===== src/rtl/sram_bist_seq_pkg.sv =====
// dlx_bist_pkg: shared types and helpers for the SRAM self-test sequencer.
//   state_t    - sequencer FSM states
//   PASS_NIB / FAIL_NIB - leading nibble of the display word in DONE
//   pat()      - test pattern for an address and pass index
//   busy_word() / done_word() - display word builders
package dlx_bist_pkg;

  typedef enum logic [2:0] {
    S_IDLE,
    S_WR,
    S_WR_GAP,
    S_RD,
    S_RD_WAIT,
    S_CMP,
    S_NEXT,
    S_DONE
  } state_t;

  localparam logic [3:0] PASS_NIB = 4'hA;
  localparam logic [3:0] FAIL_NIB = 4'hE;

  // Address plus one, inverted on the second pass; callers truncate to their
  // data width.
  function automatic logic [63:0] pat(input logic [63:0] a, input logic p);
    logic [63:0] v;
    v = a + 64'd1;
    return p ? ~v : v;
  endfunction

  function automatic logic [31:0] busy_word(input logic p, input logic [19:0] a);
    return {3'b000, p, 8'h00, a};
  endfunction

  function automatic logic [31:0] done_word(input logic ok, input logic [15:0] e);
    return {(ok ? PASS_NIB : FAIL_NIB), 12'h000, e};
  endfunction

endpackage


===== src/rtl/sram_bist_chk.sv =====
// sram_bist_chk: read-back comparator with saturating error counter and
// first-error address latch.
//   clk_div8, rst_n  - clock, async active-low reset
//   clear            - synchronous clear of count, latch and seen flag
//   sample           - compare rd_data against exp_data at this edge
//   addr             - address of the word being compared
//   exp_data/rd_data - expected / returned data
//   err_count        - saturating mismatch count
//   first_err_addr   - address of the first mismatch since clear
module sram_bist_chk import dlx_bist_pkg::*; #(
  parameter int DATA_WIDTH = 32,
  parameter int ADDR_WIDTH = 20,
  parameter int ERR_WIDTH  = 16
) (
  input  logic                  clk_div8,
  input  logic                  rst_n,
  input  logic                  clear,
  input  logic                  sample,
  input  logic [ADDR_WIDTH-1:0] addr,
  input  logic [DATA_WIDTH-1:0] exp_data,
  input  logic [DATA_WIDTH-1:0] rd_data,
  output logic [ERR_WIDTH-1:0]  err_count,
  output logic [ADDR_WIDTH-1:0] first_err_addr
);

  logic seen;

  always_ff @(posedge clk_div8 or negedge rst_n) begin
    if (!rst_n) begin
      err_count      <= '0;
      first_err_addr <= '0;
      seen           <= 1'b0;
    end else if (clear) begin
      err_count      <= '0;
      first_err_addr <= '0;
      seen           <= 1'b0;
    end else if (sample && (rd_data != exp_data)) begin
      if (err_count != '1) err_count <= err_count + ERR_WIDTH'(1);
      if (!seen) begin
        seen           <= 1'b1;
        first_err_addr <= addr;
      end
    end
  end

endmodule


===== src/rtl/sram_bist_seq.sv =====
// sram_bist_seq: SRAM self-test sequencer feeding sram_ctrl.
// Writes pat(addr,p) over START_ADDR..END_ADDR, reads it back and compares,
// for p = 0 then p = 1, then reports in DONE.
//   clk_div8, rst_n   - block clock, async active-low reset
//   start             - level, sampled in IDLE/DONE only
//   mem_wr_en/rd_en   - single-cycle strobes to sram_ctrl
//   mem_addr          - address to sram_ctrl
//   mem_wr_data       - write data (0 during read phase)
//   mem_rd_data       - read data from sram_ctrl
//   busy/done/pass    - run status
//   err_count         - saturating mismatch count
//   first_err_addr    - address of first mismatch
//   status_o          - 32-bit display word
module sram_bist_seq import dlx_bist_pkg::*; #(
  parameter int DATA_WIDTH = 32,
  parameter int ADDR_WIDTH = 20,
  parameter int START_ADDR = 0,
  parameter int END_ADDR   = 'h3FC,
  parameter int STEP       = 4,
  parameter int GAP        = 3,
  parameter int RD_LATENCY = 1,
  parameter int ERR_WIDTH  = 16
) (
  input  logic                  clk_div8,
  input  logic                  rst_n,
  input  logic                  start,
  output logic                  mem_wr_en,
  output logic                  mem_rd_en,
  output logic [ADDR_WIDTH-1:0] mem_addr,
  output logic [DATA_WIDTH-1:0] mem_wr_data,
  input  logic [DATA_WIDTH-1:0] mem_rd_data,
  output logic                  busy,
  output logic                  done,
  output logic                  pass,
  output logic [ERR_WIDTH-1:0]  err_count,
  output logic [ADDR_WIDTH-1:0] first_err_addr,
  output logic [31:0]           status_o
);

  localparam int CNT_MAX = (GAP > RD_LATENCY) ? GAP : RD_LATENCY;
  localparam int CNT_W   = (CNT_MAX > 1) ? $clog2(CNT_MAX + 1) : 1;

  localparam logic [ADDR_WIDTH-1:0] START_A = ADDR_WIDTH'(START_ADDR);
  localparam logic [ADDR_WIDTH-1:0] END_A   = ADDR_WIDTH'(END_ADDR);
  localparam logic [ADDR_WIDTH-1:0] STEP_A  = ADDR_WIDTH'(STEP);

  state_t                state;
  logic [ADDR_WIDTH-1:0] addr;
  logic [ADDR_WIDTH-1:0] addr_step;
  logic                  p;
  logic [CNT_W-1:0]      cnt;
  logic                  start_ok;
  logic                  sample;
  logic [DATA_WIDTH-1:0] exp_data;
  logic                  no_err;

  always_comb begin
    addr_step = addr + STEP_A;
    start_ok  = start && ((state == S_IDLE) || (state == S_DONE));
    sample    = (state == S_CMP);
    exp_data  = DATA_WIDTH'(pat(64'(addr), p));
    no_err    = (err_count == '0);
  end

  sram_bist_chk #(
    .DATA_WIDTH (DATA_WIDTH),
    .ADDR_WIDTH (ADDR_WIDTH),
    .ERR_WIDTH  (ERR_WIDTH)
  ) u_chk (
    .clk_div8       (clk_div8),
    .rst_n          (rst_n),
    .clear          (start_ok),
    .sample         (sample),
    .addr           (addr),
    .exp_data       (exp_data),
    .rd_data        (mem_rd_data),
    .err_count      (err_count),
    .first_err_addr (first_err_addr)
  );

  // Outputs are registered alongside the state, so each branch loads the
  // values that belong to the state it is entering.
  always_ff @(posedge clk_div8 or negedge rst_n) begin
    if (!rst_n) begin
      state       <= S_IDLE;
      addr        <= '0;
      p           <= 1'b0;
      cnt         <= '0;
      mem_wr_en   <= 1'b0;
      mem_rd_en   <= 1'b0;
      mem_addr    <= '0;
      mem_wr_data <= '0;
      busy        <= 1'b0;
      done        <= 1'b0;
      pass        <= 1'b0;
      status_o    <= '0;
    end else begin
      mem_wr_en <= 1'b0;
      mem_rd_en <= 1'b0;
      case (state)
        S_IDLE, S_DONE: begin
          if (start) begin
            state       <= S_WR;
            addr        <= START_A;
            p           <= 1'b0;
            mem_wr_en   <= 1'b1;
            mem_addr    <= START_A;
            mem_wr_data <= DATA_WIDTH'(pat(64'(START_A), 1'b0));
            busy        <= 1'b1;
            done        <= 1'b0;
            pass        <= 1'b0;
            status_o    <= busy_word(1'b0, 20'(START_A));
          end
        end
        S_WR: begin
          state <= S_WR_GAP;
          cnt   <= CNT_W'(GAP - 1);
        end
        S_WR_GAP: begin
          if (cnt != '0) begin
            cnt <= cnt - CNT_W'(1);
          end else if (addr == END_A) begin
            state       <= S_RD;
            addr        <= START_A;
            mem_rd_en   <= 1'b1;
            mem_addr    <= START_A;
            mem_wr_data <= '0;
            status_o    <= busy_word(p, 20'(START_A));
          end else begin
            state       <= S_WR;
            addr        <= addr_step;
            mem_wr_en   <= 1'b1;
            mem_addr    <= addr_step;
            mem_wr_data <= DATA_WIDTH'(pat(64'(addr_step), p));
            status_o    <= busy_word(p, 20'(addr_step));
          end
        end
        S_RD: begin
          if (RD_LATENCY == 1) begin
            state <= S_CMP;
          end else begin
            state <= S_RD_WAIT;
            cnt   <= CNT_W'(RD_LATENCY - 2);
          end
        end
        S_RD_WAIT: begin
          if (cnt != '0) cnt <= cnt - CNT_W'(1);
          else           state <= S_CMP;
        end
        S_CMP: begin
          if (addr == END_A) begin
            state <= S_NEXT;
          end else begin
            state     <= S_RD;
            addr      <= addr_step;
            mem_rd_en <= 1'b1;
            mem_addr  <= addr_step;
            status_o  <= busy_word(p, 20'(addr_step));
          end
        end
        S_NEXT: begin
          if (!p) begin
            state       <= S_WR;
            p           <= 1'b1;
            addr        <= START_A;
            mem_wr_en   <= 1'b1;
            mem_addr    <= START_A;
            mem_wr_data <= DATA_WIDTH'(pat(64'(START_A), 1'b1));
            status_o    <= busy_word(1'b1, 20'(START_A));
          end else begin
            // err_count already holds the last compare of pass 1 here.
            state    <= S_DONE;
            busy     <= 1'b0;
            done     <= 1'b1;
            pass     <= no_err;
            status_o <= done_word(no_err, 16'(err_count));
          end
        end
        default: state <= S_IDLE;
      endcase
    end
  end

endmodule

===== config.mk =====
export PLATFORM = ihp-sg13g2
export DESIGN_NAME = sram_bist_seq
export DESIGN_NICKNAME = d
export VERILOG_FILES = /design/src/rtl/sram_bist_seq_pkg.sv /design/src/rtl/sram_bist_chk.sv /design/src/rtl/sram_bist_seq.sv
export SDC_FILE = /design/constraint.sdc
export NUM_CORES = 1
export LEC_CHECK = 0
export BUFFER_PORTS_ARGS = -buffer_cell sg13g2_buf_2
export CORE_MARGIN = 20
export CORE_UTILIZATION = 40
export DETAILED_ROUTE_END_ITERATION = 10
export PLACE_DENSITY = 0.61
export RECOVER_POWER = 100
export SETUP_SLACK_MARGIN = 0.02
export SLEW_MARGIN = 20
export SYNTH_ARGS = -nofsm -noshare
export SYNTH_HDL_FRONTEND = slang
export SYNTH_SLANG_ARGS = --single-unit

===== constraint.sdc =====
create_clock -name clk_div8 -period 3 [get_ports clk_div8]
set_clock_uncertainty 0.05 [all_clocks]
set_input_delay 0.15 -clock clk_div8 [delete_from_list [all_inputs] [get_ports clk_div8]]
set_output_delay 0.15 -clock clk_div8 [all_outputs]
set_load 0.02 [all_outputs]

Word-level counts from Yosys, hierarchy flattened

Index checks and enable logic that the tools add are counted.
Widths: inputs -> output; s select.

Register bits after elaboration: 132
Input port bits: 35
Output and inout bits: 125
Word-level logic and storage cells: 116

Add/subtract/negate cells: 5
Equal/unequal tests: 18
Multiplexer cells: 54
Bitwise gates (word level): 2
Reduce and logical (&&, ||, !) cells: 23

Operators with widths:

| operator              | count |
|---|---|
| $mux 32               | 10 |
| $mux 20               | 9 |
| $pmux 32 s4           | 1 |
| $pmux 32 s3           | 1 |
| $pmux 20 s4           | 1 |
| $not 21->32           | 2 |
| $mux 16               | 3 |
| $add 20x1->21 const B | 2 |
| $ne 32x32->1          | 1 |
| $pmux 3 s7            | 1 |
| $add 20x3->20 const B | 1 |
| $eq 20x10->1 const B  | 1 |
| $mux 3                | 6 |
| $add 16x1->16 const B | 1 |
| $logic_not 16->1      | 1 |
| $ne 16x16->1 const B  | 1 |
| $ne 2x2->1 const B    | 7 |
| $mux 1                | 13 |
| $eq 3x3->1 const B    | 4 |
| $pmux 1 s2            | 5 |
| $reduce_bool 2->1     | 5 |
| $reduce_and 2->1      | 4 |
| $reduce_and 4->1      | 2 |
| $eq 3x2->1 const B    | 2 |
| other kinds (14)      | 18 |

Logic depth before layout (Yosys ltp)

Gate-level depths: netlist (run 1).

Depth after elaboration: 7
Mapped depth: 13
Depth with buffers taken out: 8

Cells and area by module

From an unflattened synthesis (run 1), not the netlist that was laid out.

Cell total of the unflattened synthesis: 790
Area, all modules: 12806.7 um^2

By module, submodules not included:

| module        | instances | cells an instance | area an instance (um^2) | seq. area each (um^2) |
|---|---|---|---|---|
| sram_bist_seq | 1         | 572               | 8878.5                  | 3723.1 |
| sram_bist_chk | 1         | 218               | 3928.2                  | 1812.6 |

Least setup slack after synthesis (run 1)

No wires, ideal clock.

Kind: reg2reg
Start: register addr[7]
End: register u_chk.first_err_addr[2]
Setup time: 122 ps
Arrival time: 1785 ps
Data required time: 2828 ps
Slack: 1043 ps
Cell stages (with the launch flop): 14
Path buffers: 5
Clock period less this slack: 1957 ps
Cell sequence: dfrbpq_1 buf_8 and4_1 buf_2 nand4_1 buf_4 or3_1 a221oi_1 and4_1 nand4_1 buf_4 nand3b_1 buf_8 mux2_1

Word-level cells in the longest chain between the ends: 7

RTL lines:

| what                          | line                    | RTL |
|---|---|---|
| start, declared               | sram_bist_seq.sv:48     | `logic [ADDR_WIDTH-1:0] addr;` |
| start signal, assigned        | sram_bist_seq.sv:131    | `addr <= addr_step;` |
| start signal, assigned        | sram_bist_seq.sv:155    | `addr <= addr_step;` |
| $add 20x1->21 *               | sram_bist_seq_pkg.sv:26 | `v = a + 64'd1;` |
| $not 21->32                   | sram_bist_seq_pkg.sv:27 | `return p ? ~v : v;` |
| $mux 32 *                     | sram_bist_seq_pkg.sv:27 |  |
| $ne 32x32->1 *                | sram_bist_chk.sv:37     | `end else if (sample && (rd_data != exp_data)) begin` |
| $logic_and 1x1->1 *           | sram_bist_chk.sv:37     |  |
| $reduce_bool 2->1 (no line) * | n/a                     |  |
| $reduce_and 2->1 (no line) *  | n/a                     |  |
| end signal, assigned          | sram_bist_chk.sv:41     | `first_err_addr <= addr;` |
| end, declared                 | sram_bist_chk.sv:23     | `output logic [ADDR_WIDTH-1:0] first_err_addr` |

Every way passes the cells marked *; elsewhere a longest branch is shown, timed or not.
A chain may end at the register's enable or synchronous reset.

Final worst setup path (run 1)

Start: register addr[4]
End: register u_chk.first_err_addr[12]

The elaborated chain is that of the path after synthesis.

==> summary.txt, run 1 <==
Status
  • Status: finished, violations left
  • Failing checks: max-fanout violations

Pwr
  • PD cells: roughly 420 nW/um^2
  • Leakage power: between 1000 and 1500 nW
  • VDD IR max: approximately 6.3 mV

Floorplan
  • Ports: 160
  • Total Die Area: ~50000 sq um
  • Row count: 47
  • Well Taps: 0
  • CORE AREA: roughly 32000 sq um
  • Initial core utilization: 41.4%
  • Die W: ~220 um
  • Die H: 223 um

Logic synthesis
  • Simple-gate share of the synthesized area: 22.2%
  • Post-synthesis cell count: between 800 and 900
  • Largest family of logic cells by synthesized area: simple AND/OR/NAND/NOR gates
  • Post-synthesis sequential area ratio: between 40% and 50%
  • Netlist cell types: 35
  • Yosys Warn Count: 1
  • Post-Syn Area: about 13000 sq um
  • Post-synthesis mux area share: approximately 5.6%
  • Largest area contributor in the netlist: dfrbpq_1
  • Xor and xnor fraction of the mapped netlist area: 8.96%
  • Post-synthesis compound-gate area fraction: 12.2%
  • Seq cells post-synth: between 100 and 150
  • Syn_area_per_cell: between 15 and 20 sq um
  • Area share of the largest cell type after synthesis: roughly two fifths
  • Largest cells by area after synthesis: dfrbpq_1 41%, xnor2_1 6.6%, mux2_1 5.0%

Layout
  • Footprint of the multi-input gates: around 6600 sq um
  • # fillers: ~2000
  • Area Overhead vs Synth: 18.8%
  • Share of layout cells above drive strength 1: 8.27%
  • Ant. Diodes: 0
  • Layout Nets: about 1100
  • Most frequent cells in the layout: 217 x buf_1, 113 x dfrbpq_1, 70 x nand2_1, 69 x inv_1, 69 x o21ai_1
  • Register area: approximately 5500 sq um
  • Commonest non-fill, non-tap cell in the layout: buf_1

Clocking
  • TritonCTS Sinks: ~110
  • H-tree depth: 5
  • # resized after CTS: 0
  • Hold buffer count at CTS: 2
  • Clock tree root driver cell: buf_8
  • TritonCTS clock tree: done
  • Num CTS Buffers: 49
  • Post-CTS Setup Inserts: 0
  • Clock Latency Late Sink: ~0.37 ns
  • Worst-path clk slew: about 0.020 ns
  • Clk buf depth: 3

Flow run
  • MaxCap Viol Count: 0

Critical path
  • Internal reg-to-reg setup slack: 0.29 ns
  • Crit path cell chain: buf_1 -> nand4_1 -> nor4_2 -> xnor2_1 -> o21ai_1 -> and4_1 -> nand4_1 -> nand3b_1 -> buf_1 -> mux2_1
  • Worst setup EP type: flop
  • Reg-to-reg endpoint: u_chk.first_err_addr[12]
  • Crit path DAT: just under 3 ns
  • Setup crit start kind: flop
  • CP top delay family: simple AND/OR/NAND/NOR gates
  • Slowest stage cell, crit path: nand4_1
  • Worst R2R Start: addr[4]
  • CP bufs+invs: 2
  • Crit Path Max Fanout: 8
  • Kind of critical path: flop to flop
  • Worst EP required: approximately 3.2 ns
  • R2R cell count: 10
  • Slowest stage delay, CP: ~0.37 ns

Worst hold path
  • Worst hold stages: 2
  • HP Class: flop to flop
  • Hold endpoint: u_chk.seen
  • Worst Hold Launch: u_chk.seen

Timing
  • Final WS setup: about 0.29 ns
  • Fmax: about 370 MHz
  • Final TNS setup: 0 ns
  • Tmin final: around 2.7 ns
  • Tcrit/Tclk final: between 90% and 100%
  • Max Transition Viols Final: 0
  • Slew HR: 80.4%
  • Final hold violation count: 0
  • Final setup viols: 0
  • Final Hold Slack: 0.226 ns
  • Max-fanout violation count: 1
  • Unrepaired setup endpoints after global routing: no
  • Worst-margin pin slew: approximately 0.49 ns

Route
  • Final ANT Viol Nets: 0
  • Initial DRC count: approximately 440
  • Pre-antenna DRT Iters: 5
  • Routed wire length: approximately 34000 um
  • Residual DRC: 0
  • DR vias/cell: between 6 and 7
  • Avg WL per Cell: between 30 and 40 um
  • Routed via count: between 6000 and 7000

Placement
  • Routability-driven placement congestion ratio: 0.567
  • Detailed Place HPWL: between 20000 and 30000 um
  • Number of port buffers: 151
  • Setup WS pre-CTS: 0.384 ns

Global route
  • Number of global-route vias before repair: between 6000 and 7000
  • Global Route Usage Sum: ~9.0%
  • Global-route wire length before repair: 51100 um
  • Largest net degree at the start of global routing: 17
  • Initial antenna violation count: 0
  • GR Overflow Total: 0
-- worst max path at each step --
stage                  from                        to  slack [ns]  cells past startpoint
floorplan           addr[7]   u_chk.first_err_addr[2]        1.04                     13
global placement          p        u_chk.err_count[1]        0.45                     12
detailed placement  addr[4]        u_chk.err_count[3]        0.38                     12
CTS                 addr[4]        u_chk.err_count[3]        0.37                     12
global route        addr[4]   u_chk.first_err_addr[7]        0.09                     10
finish              addr[4]  u_chk.first_err_addr[12]        0.29                     10
-- metrics by stage --
step | power (mW) | area (sq um) | instances | utilization (%)
after floorplan | 4.00 | 13500 | 888 | -
after CTS | 6.84 | 16200 | 1100 | 50.0
after global placement | 4.59 | 14600 | 1034 | 45.0
after global routing | 7.06 | 16000 | 1100 | 49.2
after detailed placement | 4.60 | 14600 | 1034 | 45.0
final | 6.73 | 16000 | 1100 | 49.2
-- cells in the mapped netlist --
| cell type | instances |
|---|---|
| nand3b_1 | 2 |
| and3_1 | 9 |
| tielo | 1 |
| a22oi_1 | 37 |
| and2_1 | 45 |
| a221oi_1 | 15 |
| buf_1 | 66 |
| or2_1 | 9 |
| buf_8 | 9 |
| buf_2 | 22 |
| or4_1 | 3 |
| nor3_1 | 20 |
| or3_1 | 5 |
| nand4_1 | 27 |
| nand3_1 | 24 |
| nor3_2 | 1 |
| mux2_1 | 37 |
| inv_2 | 1 |
| nor2b_1 | 7 |
| xnor2_1 | 61 |
| a21oi_1 | 24 |
| buf_4 | 10 |
| dfrbpq_1 | 113 |
| nor4_2 | 3 |
| and4_1 | 10 |
| mux4_1 | 2 |
| nand2_2 | 2 |
| nor4_1 | 18 |
| nor2_1 | 55 |
| o21ai_1 | 69 |
| xor2_1 | 22 |
| inv_1 | 53 |
| nand2b_1 | 15 |
| a21o_1 | 14 |
| nand2_1 | 70 |
-- worst register-to-register path, stage by stage, from the launching register on --
cell and delay (ns):
dfrbpq_1 0.23, buf_1 0.18, nand4_1 0.37, nor4_2 0.30, xnor2_1 0.13, o21ai_1 0.12, and4_1 0.19, nand4_1 0.23
nand3b_1 0.31, buf_1 0.27, mux2_1 0.21
-- layer usage --
metal   track usage [%]  routed length, um
Metal2             22.0              17500
Metal3             14.6              15400
Metal4                0               1090
Metal5                0                 27
-- final cells by class --
cell class	count	share of cell area (%)
tie	8	0.363
clock buffer	49	9.41
clock inverter	15	0.511
inverter	54	1.84
timing repair buffer	255	12.1
multi-input combinational	606	41.1
sequential	113	34.6
-- power breakdown --
group,switching [mW],internal [mW]
clock network,0.634,1.59
logic,1.21,0.693
registers,0.145,2.45
total,1.99,4.74
-- state kept, by name (all words and copies together) (netlist names) --
register / flops
status_o: 23
mem_wr_data: 22
addr: 20
u_chk.first_err_addr: 20
u_chk.err_count: 16
state: 3
cnt: 2
busy: 1
done: 1
mem_rd_en: 1
mem_wr_en: 1
p: 1
pass: 1
u_chk.seen: 1
-- logic make-up (layout without fill, tap and decap cells) --
| family | Yosys count | in the layout |
|---|---|---|
| compound gates | 159 | 159 |
| xor+xnor | 83 | 83 |
| other cells | 1 | 8 |
| flops | 113 | 113 |
| mux | 39 | 39 |
| buf+inv | 161 | 373 |
| simple gates | 325 | 325 |
(Power assumes the default switching activity.)
==> run 2: changes to the inputs <==
--- a/config.mk
+++ b/config.mk
@@ -10,7 +10,7 @@
 export CORE_UTILIZATION = 40
 export DETAILED_ROUTE_END_ITERATION = 10
 export PLACE_DENSITY = 0.61
-export RECOVER_POWER = 100
+export RECOVER_POWER = 25
 export SETUP_SLACK_MARGIN = 0.02
 export SLEW_MARGIN = 20
 export SYNTH_ARGS = -nofsm -noshare
==> run 2 against run 1 <==
The flow still finishes with violations (max-fanout violations). Register-to-register slack improved by 0.07 ns. Worst setup slack improved by 0.075 ns. Non-clock buffer count unchanged. Final cell count unchanged. Clock-buffer cell count unchanged. Final area up 0.94%. Utilization up 0.46 points. Sequential share of layout area shrank 0.32 points. Flip-flop and latch count unchanged.
==> summary.txt, run 2 (synthesized netlist as in run 1, its figures left out) <==
Status
  • Status: finished, violations left
  • Failing checks: max-fanout violations

Floorplan
  • Die W: 223 um
  • Row count: 47
  • Die H: around 220 um
  • Well Taps: 0
  • Ports: between 150 and 200
  • Initial core utilization: between 40 and 50%
  • Total Die Area: about 50000 sq um
  • CORE AREA: about 32000 sq um

Layout
  • Area Overhead vs Synth: 20.0%
  • Most frequent cells in the layout: 151 x buf_1, 113 x dfrbpq_1, 100 x buf_2, 70 x nand2_1, 69 x o21ai_1
  • Layout Nets: around 1100
  • Final core occ: about half
  • Ant. Diodes: 0
  • Share of layout cells above drive strength 1: approximately 14%
  • Largest regs: status_o (23), mem_wr_data (22)
  • # fillers: ~2000
  • Biggest register: status_o
  • Commonest non-fill, non-tap cell in the layout: buf_1
  • Max reg flops: 23

Pwr
  • Int Power: ~4.8 mW
  • Sw frac: about 29%
  • Leakage power: roughly 1100 nW
  • Sw Pwr: 2.00 mW
  • Clock network power share: between 30% and 40%
  • Comb power frac: between 20% and 30%
  • PD cells: about 420 nW/um^2
  • VDD IR max: roughly 6.4 mV
  • Sequential share of power: between 30% and 40%
  • Tot Pwr: roughly 6.8 mW

Clocking
  • TritonCTS clock tree: done
  • Clock Latency Late Sink: about 0.37 ns
  • Post-CTS Setup Inserts: 0
  • TritonCTS Sinks: approximately 110
  • Num CTS Buffers: between 40 and 50
  • Clock tree root driver cell: buf_8
  • Worst-path clk slew: ~0.020 ns
  • H-tree depth: 5
  • Clk buf depth: 3

Timing
  • Unrepaired setup endpoints after global routing: no
  • Final hold violation count: 0
  • Tcrit/Tclk final: between 80 and 90%
  • Max Transition Viols Final: 0
  • Final TNS setup: 0 ns
  • Final setup viols: 0
  • Final WS setup: approximately 0.36 ns
  • Worst-margin pin slew: around 0.58 ns
  • Slew HR: between 70% and 80%
  • Tmin final: between 2 and 3 ns
  • Max-fanout violation count: 1
  • Fmax: ~380 MHz

Global route
  • Global-route wire length before repair: 51100 um
  • Global Route Usage Sum: 8.96%
  • Number of global-route vias before repair: approximately 6900
  • GR Overflow Total: 0
  • Largest net degree at the start of global routing: 17
  • Initial antenna violation count: 0

Worst hold path
  • Worst hold stages: 2
  • HP Class: flop to flop

Critical path
  • Worst R2R Start: addr[4]
  • Crit Path Max Fanout: 8
  • Kind of critical path: flop to flop
  • CP bufs+invs: 4
  • Worst Setup EP: u_chk.err_count[1]
  • Internal reg-to-reg setup slack: ~0.36 ns
  • Crit path cell chain: buf_1 -> nand4_1 -> nor4_2 -> xnor2_1 -> o21ai_1 -> and4_1 -> nand4_1 -> buf_1 -> buf_1 -> buf_1 -> and3_1 -> mux2_1
  • Crit path DAT: 2.84 ns
  • WP depth: 12
  • Slowest stage cell, crit path: nand4_1
  • R2R cell count: 12
  • Setup crit start: addr[4]
  • Worst setup EP type: flop
  • Worst EP required: about 3.2 ns
  • Reg-to-reg endpoint: u_chk.err_count[1]
  • Most used cell, CP: buf_1
  • CP top delay family: simple AND/OR/NAND/NOR gates
  • Setup crit start kind: flop
  • Slowest stage delay, CP: ~0.37 ns

Placement
  • Setup WS pre-CTS: ~0.38 ns
  • Number of port buffers: about 150
  • Routability-driven placement congestion ratio: approximately 0.57
  • Detailed Place HPWL: ~27000 um

Route
  • Final ANT Viol Nets: 0
  • Routed via count: between 6000 and 7000
  • Routed wire length: around 34000 um
  • Pre-antenna DRT Iters: 5
  • Residual DRC: 0
  • Avg WL per Cell: 31.0 um
  • DR vias/cell: 6.21
  • Initial DRC count: 420

Flow run
  • MaxCap Viol Count: 0
-- run 2: changes by cell type in the layout (fill, tap and decap cells not counted) --
cell	change
buf_1	-66
buf_2	+64
buf_8	+2
inv_1	-1
inv_2	+1
-- run 2: worst min path at each step --
stage | from | end
2_1_floorplan | rst_n | addr[0]
4_1_cts | u_chk.seen | u_chk.seen
5_1_grt | u_chk.seen | u_chk.seen
3_5_place_dp | u_chk.seen | u_chk.seen
3_3_place_gp | u_chk.seen | u_chk.seen
6_report | u_chk.seen | u_chk.seen
-- run 2: layout make-up --
cell class                      instances  area (sq um)  area share, %
Multi-Input combinational cell        606          6580           40.8
Sequential cell                       113          5540           34.3
Timing Repair Buffer                  255          2080           12.9
Clock buffer                           49          1500           9.32
Inverter                               54           296           1.83
Clock inverter                         15          81.6          0.506
Tie cell                                8          58.1          0.360
-- run 2: metrics by stage --
stage                     cells  hold slack, ns  instance area (sq um)
final                      1100           0.226                  16100
after global routing       1100           0.244                  16100
after CTS                  1100           0.228                  16200
after detailed placement   1034           0.222                  14600
after global placement     1034           0.220                  14600
after floorplan             888           0.197                  13500
-- run 2: power groups by stage --
stage / logic (mW) / registers [mW] / clock network, mW
finish: 1.95 / 2.60 / 2.23
global route: 2.15 / 2.62 / 2.33
CTS: 1.99 / 2.60 / 2.24
detailed placement: 1.98 / 2.61 / 0
global placement: 1.98 / 2.61 / 0
floorplan: 1.32 / 2.68 / 0
-- run 2: repair_timing --
action | 4_1_cts | 5_1_grt
hold buffers | 2 | 0
hold endpoints to repair | 4 | 0
resized for setup | 0 | 0
-- run 2: tightest hold or removal path: stages (launching register included) --
cell      delay (ns)
dfrbpq_1        0.17
a21oi_1         0.04
nor2_1          0.03
-- run 2: routing by layer --
layer | wire length (um) | vias up | GRT usage, %
Metal5 | 0 | - | 0
Metal4 | 1010 | 0 | 0
Metal3 | 15400 | 153 | 14.6
Metal2 | 17600 | 3166 | 22.0
Metal1 | - | 3512 | -
==> run 3: changes to the inputs <==
--- a/config.mk
+++ b/config.mk
@@ -5,6 +5,7 @@
 export SDC_FILE = /design/constraint.sdc
 export NUM_CORES = 1
 export LEC_CHECK = 0
+export ABC_AREA = 1
 export BUFFER_PORTS_ARGS = -buffer_cell sg13g2_buf_2
 export CORE_MARGIN = 20
 export CORE_UTILIZATION = 40
==> run 3 against run 2 <==
The flow still finishes with violations (max-fanout violations). Flip-flop and latch count unchanged. Worst setup slack got worse by 0.018 ns. Via count decreased by 2.2%. Sequential power about the same. Wire length decreased by 4.2%. Global-route usage increased by 0.086 points. Non-clock buffer count decreased by 34. Register-to-register slack got worse by 0.02 ns. Die area decreased by 4.3%. Power increased by 2.1%. First-iteration DRC count decreased by 25%. Area after synthesis decreased by 5.3%. Largest cell class unchanged. Largest power group unchanged.
==> summary.txt, run 3 <==
Layout
  • Biggest register: status_o
  • Share of layout cells above drive strength 1: 18.6%
  • Layout Nets: between 1000 and 1500
  • Final core occ: around 50%
  • Area Overhead vs Synth: 21.7%
  • Commonest non-fill, non-tap cell in the layout: nand2_1
  • Design area: around 16000 sq um
  • Most frequent cells in the layout: 182 x nand2_1, 148 x buf_2, 133 x nand3_1, 113 x inv_1, 113 x dfrbpq_1
  • Largest regs: status_o (23), mem_wr_data (22)
  • Max reg flops: 23
  • # fillers: 1906
  • Ant. Diodes: 0

Critical path
  • R2R cell count: 14
  • Crit Path Max Fanout: 7
  • Reg-to-reg endpoint: u_chk.first_err_addr[5]
  • Worst EP required: between 3 and 4 ns
  • Setup crit start kind: flop
  • Internal reg-to-reg setup slack: roughly 0.34 ns
  • Kind of critical path: flop to flop
  • Crit path DAT: between 2 and 3 ns
  • Worst R2R Start: addr[3]
  • Worst setup EP type: flop

Timing
  • Fmax: roughly 380 MHz
  • Worst-margin pin slew: 0.367 ns
  • Final WS setup: 0.343 ns
  • Max-fanout violation count: 1
  • Final setup viols: 0
  • Tcrit/Tclk final: between 80% and 90%
  • Final TNS setup: 0 ns
  • Max Transition Viols Final: 0
  • Unrepaired setup endpoints after global routing: no
  • Final hold violation count: 0
  • Tmin final: about 2.7 ns
  • Slew HR: about 85%

Logic synthesis
  • Post-synthesis cell count: between 900 and 1000
  • Largest cells by area after synthesis: dfrbpq_1 43%, nand2_1 10%, nand3_1 9.5%
  • Largest area contributor in the netlist: dfrbpq_1
  • Syn_area_per_cell: roughly 14 sq um
  • Area share of the largest cell type after synthesis: between 40% and 50%
  • Most used DFF post-synth: dfrbpq_1
  • Netlist cell types: 31
  • Post-synthesis sequential area ratio: ~43%
  • Yosys Warn Count: 1
  • Seq cells post-synth: 113
  • Most frequent cells after synthesis: 182 x nand2_1, 133 x nand3_1, 113 x dfrbpq_1
  • Post-Syn Area: around 13000 sq um
  • Count leader, synth: nand2_1

Route
  • Avg WL per Cell: approximately 29 um
  • Routed wire length: between 30000 and 40000 um
  • Routed via count: around 6700
  • Final ANT Viol Nets: 0
  • Initial DRC count: 314
  • Pre-antenna DRT Iters: 4
  • DR vias/cell: 5.85
  • Residual DRC: 0

Clocking
  • Clock tree root driver cell: buf_8
  • H-tree depth: 5
  • Clock Latency Late Sink: 0.37 ns
  • Clk buf depth: 3
  • Worst-path clk slew: around 0.020 ns
  • Num CTS Buffers: a little under 50
  • TritonCTS Sinks: 113
  • TritonCTS clock tree: done

Pwr
  • Comb power frac: between 20% and 30%
  • Sequential share of power: about two fifths
  • Sw frac: a little under a third
  • Clock network power share: approximately 32%
  • Int Power: between 4 and 5 mW
  • VDD IR max: 8.96 mV
  • Sw Pwr: 2.12 mW
  • Leakage power: ~1000 nW
  • PD cells: roughly 450 nW/um^2
  • Tot Pwr: 6.91 mW

Status
  • Failing checks: max-fanout violations
  • Status: finished, violations left

Floorplan
  • Initial core utilization: 41.2%
  • Total Die Area: around 48000 sq um
  • Ports: 160
  • Well Taps: 0
  • CORE AREA: 31000 sq um
  • Die H: between 200 and 250 um
  • Row count: 46
  • Die W: ~220 um

Global route
  • GR Overflow Total: 0
  • Global-route wire length before repair: around 49000 um
  • Largest net degree at the start of global routing: 17
  • Initial antenna violation count: 0
  • Global Route Usage Sum: under 10%
  • Number of global-route vias before repair: around 6900

Placement
  • Routability-driven placement congestion ratio: about 0.56
  • Number of port buffers: 151
  • Setup WS pre-CTS: roughly 0.37 ns
  • Detailed Place HPWL: ~26000 um
  • Placed cell area: approximately 14000 sq um

Worst hold path
  • HP Class: input port to asynchronous set/reset pin

Flow run
  • MaxCap Viol Count: 0
run 3: timing repair:
action / 4_1_cts / 5_1_grt
endpoints found under the hold margin: 0 / 0
endpoints found under the setup margin: 0 / 3
resized for setup: 0 / 0
setup buffers: 0 / 1
hold buffers: 0 / 0
run 3: power groups by stage:
stage / clock network (mW) / registers, mW / logic [mW]
finish: 2.22 / 2.63 / 2.06
global route: 2.32 / 2.66 / 2.30
CTS: 2.23 / 2.64 / 2.08
detailed placement: 0 / 2.65 / 2.07
global placement: 0 / 2.64 / 2.06
floorplan: 0 / 2.74 / 1.35
run 3: area by class of cell:
class | count | area, sq um | share of cell area [%]
Clock buffer | 49 | 1500 | 9.70
Clock inverter | 15 | 81.6 | 0.526
Inverter | 102 | 566 | 3.65
Multi-Input combinational cell | 635 | 5890 | 38.0
Sequential cell | 113 | 5540 | 35.7
Tie cell | 8 | 58.1 | 0.374
Timing Repair Buffer | 221 | 1870 | 12.1
run 3: worst max-delay path by stage:
stage | start | endpoint | cells past startpoint
2_1_floorplan | u_chk.err_count[0] | u_chk.err_count[6] | 14
6_report | addr[3] | u_chk.first_err_addr[5] | 14
3_5_place_dp | addr[2] | u_chk.first_err_addr[5] | 14
5_1_grt | addr[2] | u_chk.first_err_addr[5] | 14
4_1_cts | addr[2] | u_chk.first_err_addr[5] | 14
3_3_place_gp | addr[2] | u_chk.first_err_addr[11] | 14
run 3: logic make-up (layout without fill, tap and decap cells):
| group | after synthesis | in the layout | synth area share (%) |
|---|---|---|---|
| multiplexers | 2 | 2 | 0.285 |
| flip-flops | 113 | 113 | 43.4 |
| AND/OR/NAND/NOR | 463 | 463 | 30.2 |
| buffers and inverters | 176 | 387 | 10.3 |
| other | 1 | 8 | 0.0570 |
| AO/OA/AOI/OAI | 94 | 94 | 7.10 |
| XOR/XNOR | 76 | 76 | 8.66 |
run 3: per-layer routing:
layer   wire, um  vias to the layer above  GRT usage (%)
Metal3     15300                      135           14.9
Metal4      1070                        2          0.268
Metal5        21                        -              0
Metal1         -                     3484              -
Metal2     16300                     3063           21.8
run 3: stage by stage:
step | std cells | hold WS, ns
final | 1143 | 0.0830
after global routing | 1143 | 0.108
after CTS | 1142 | 0.0125
after detailed placement | 1078 | 0.235
after global placement | 1078 | 0.230
after floorplan | 932 | 0.197
run 3: worst max-delay path: stages, from the launching register on:
cell and delay (ns):
dfrbpq_1 0.26, nand2_2 0.16, nor2_1 0.21, nand3_1 0.27
nor2_1 0.24, nand2_1 0.12, a21oi_1 0.09, nand2_1 0.06
nor3_1 0.10, nand3_1 0.26, nand3_1 0.22, buf_1 0.18
buf_1 0.17, nand3_1 0.09, nand2_1 0.05
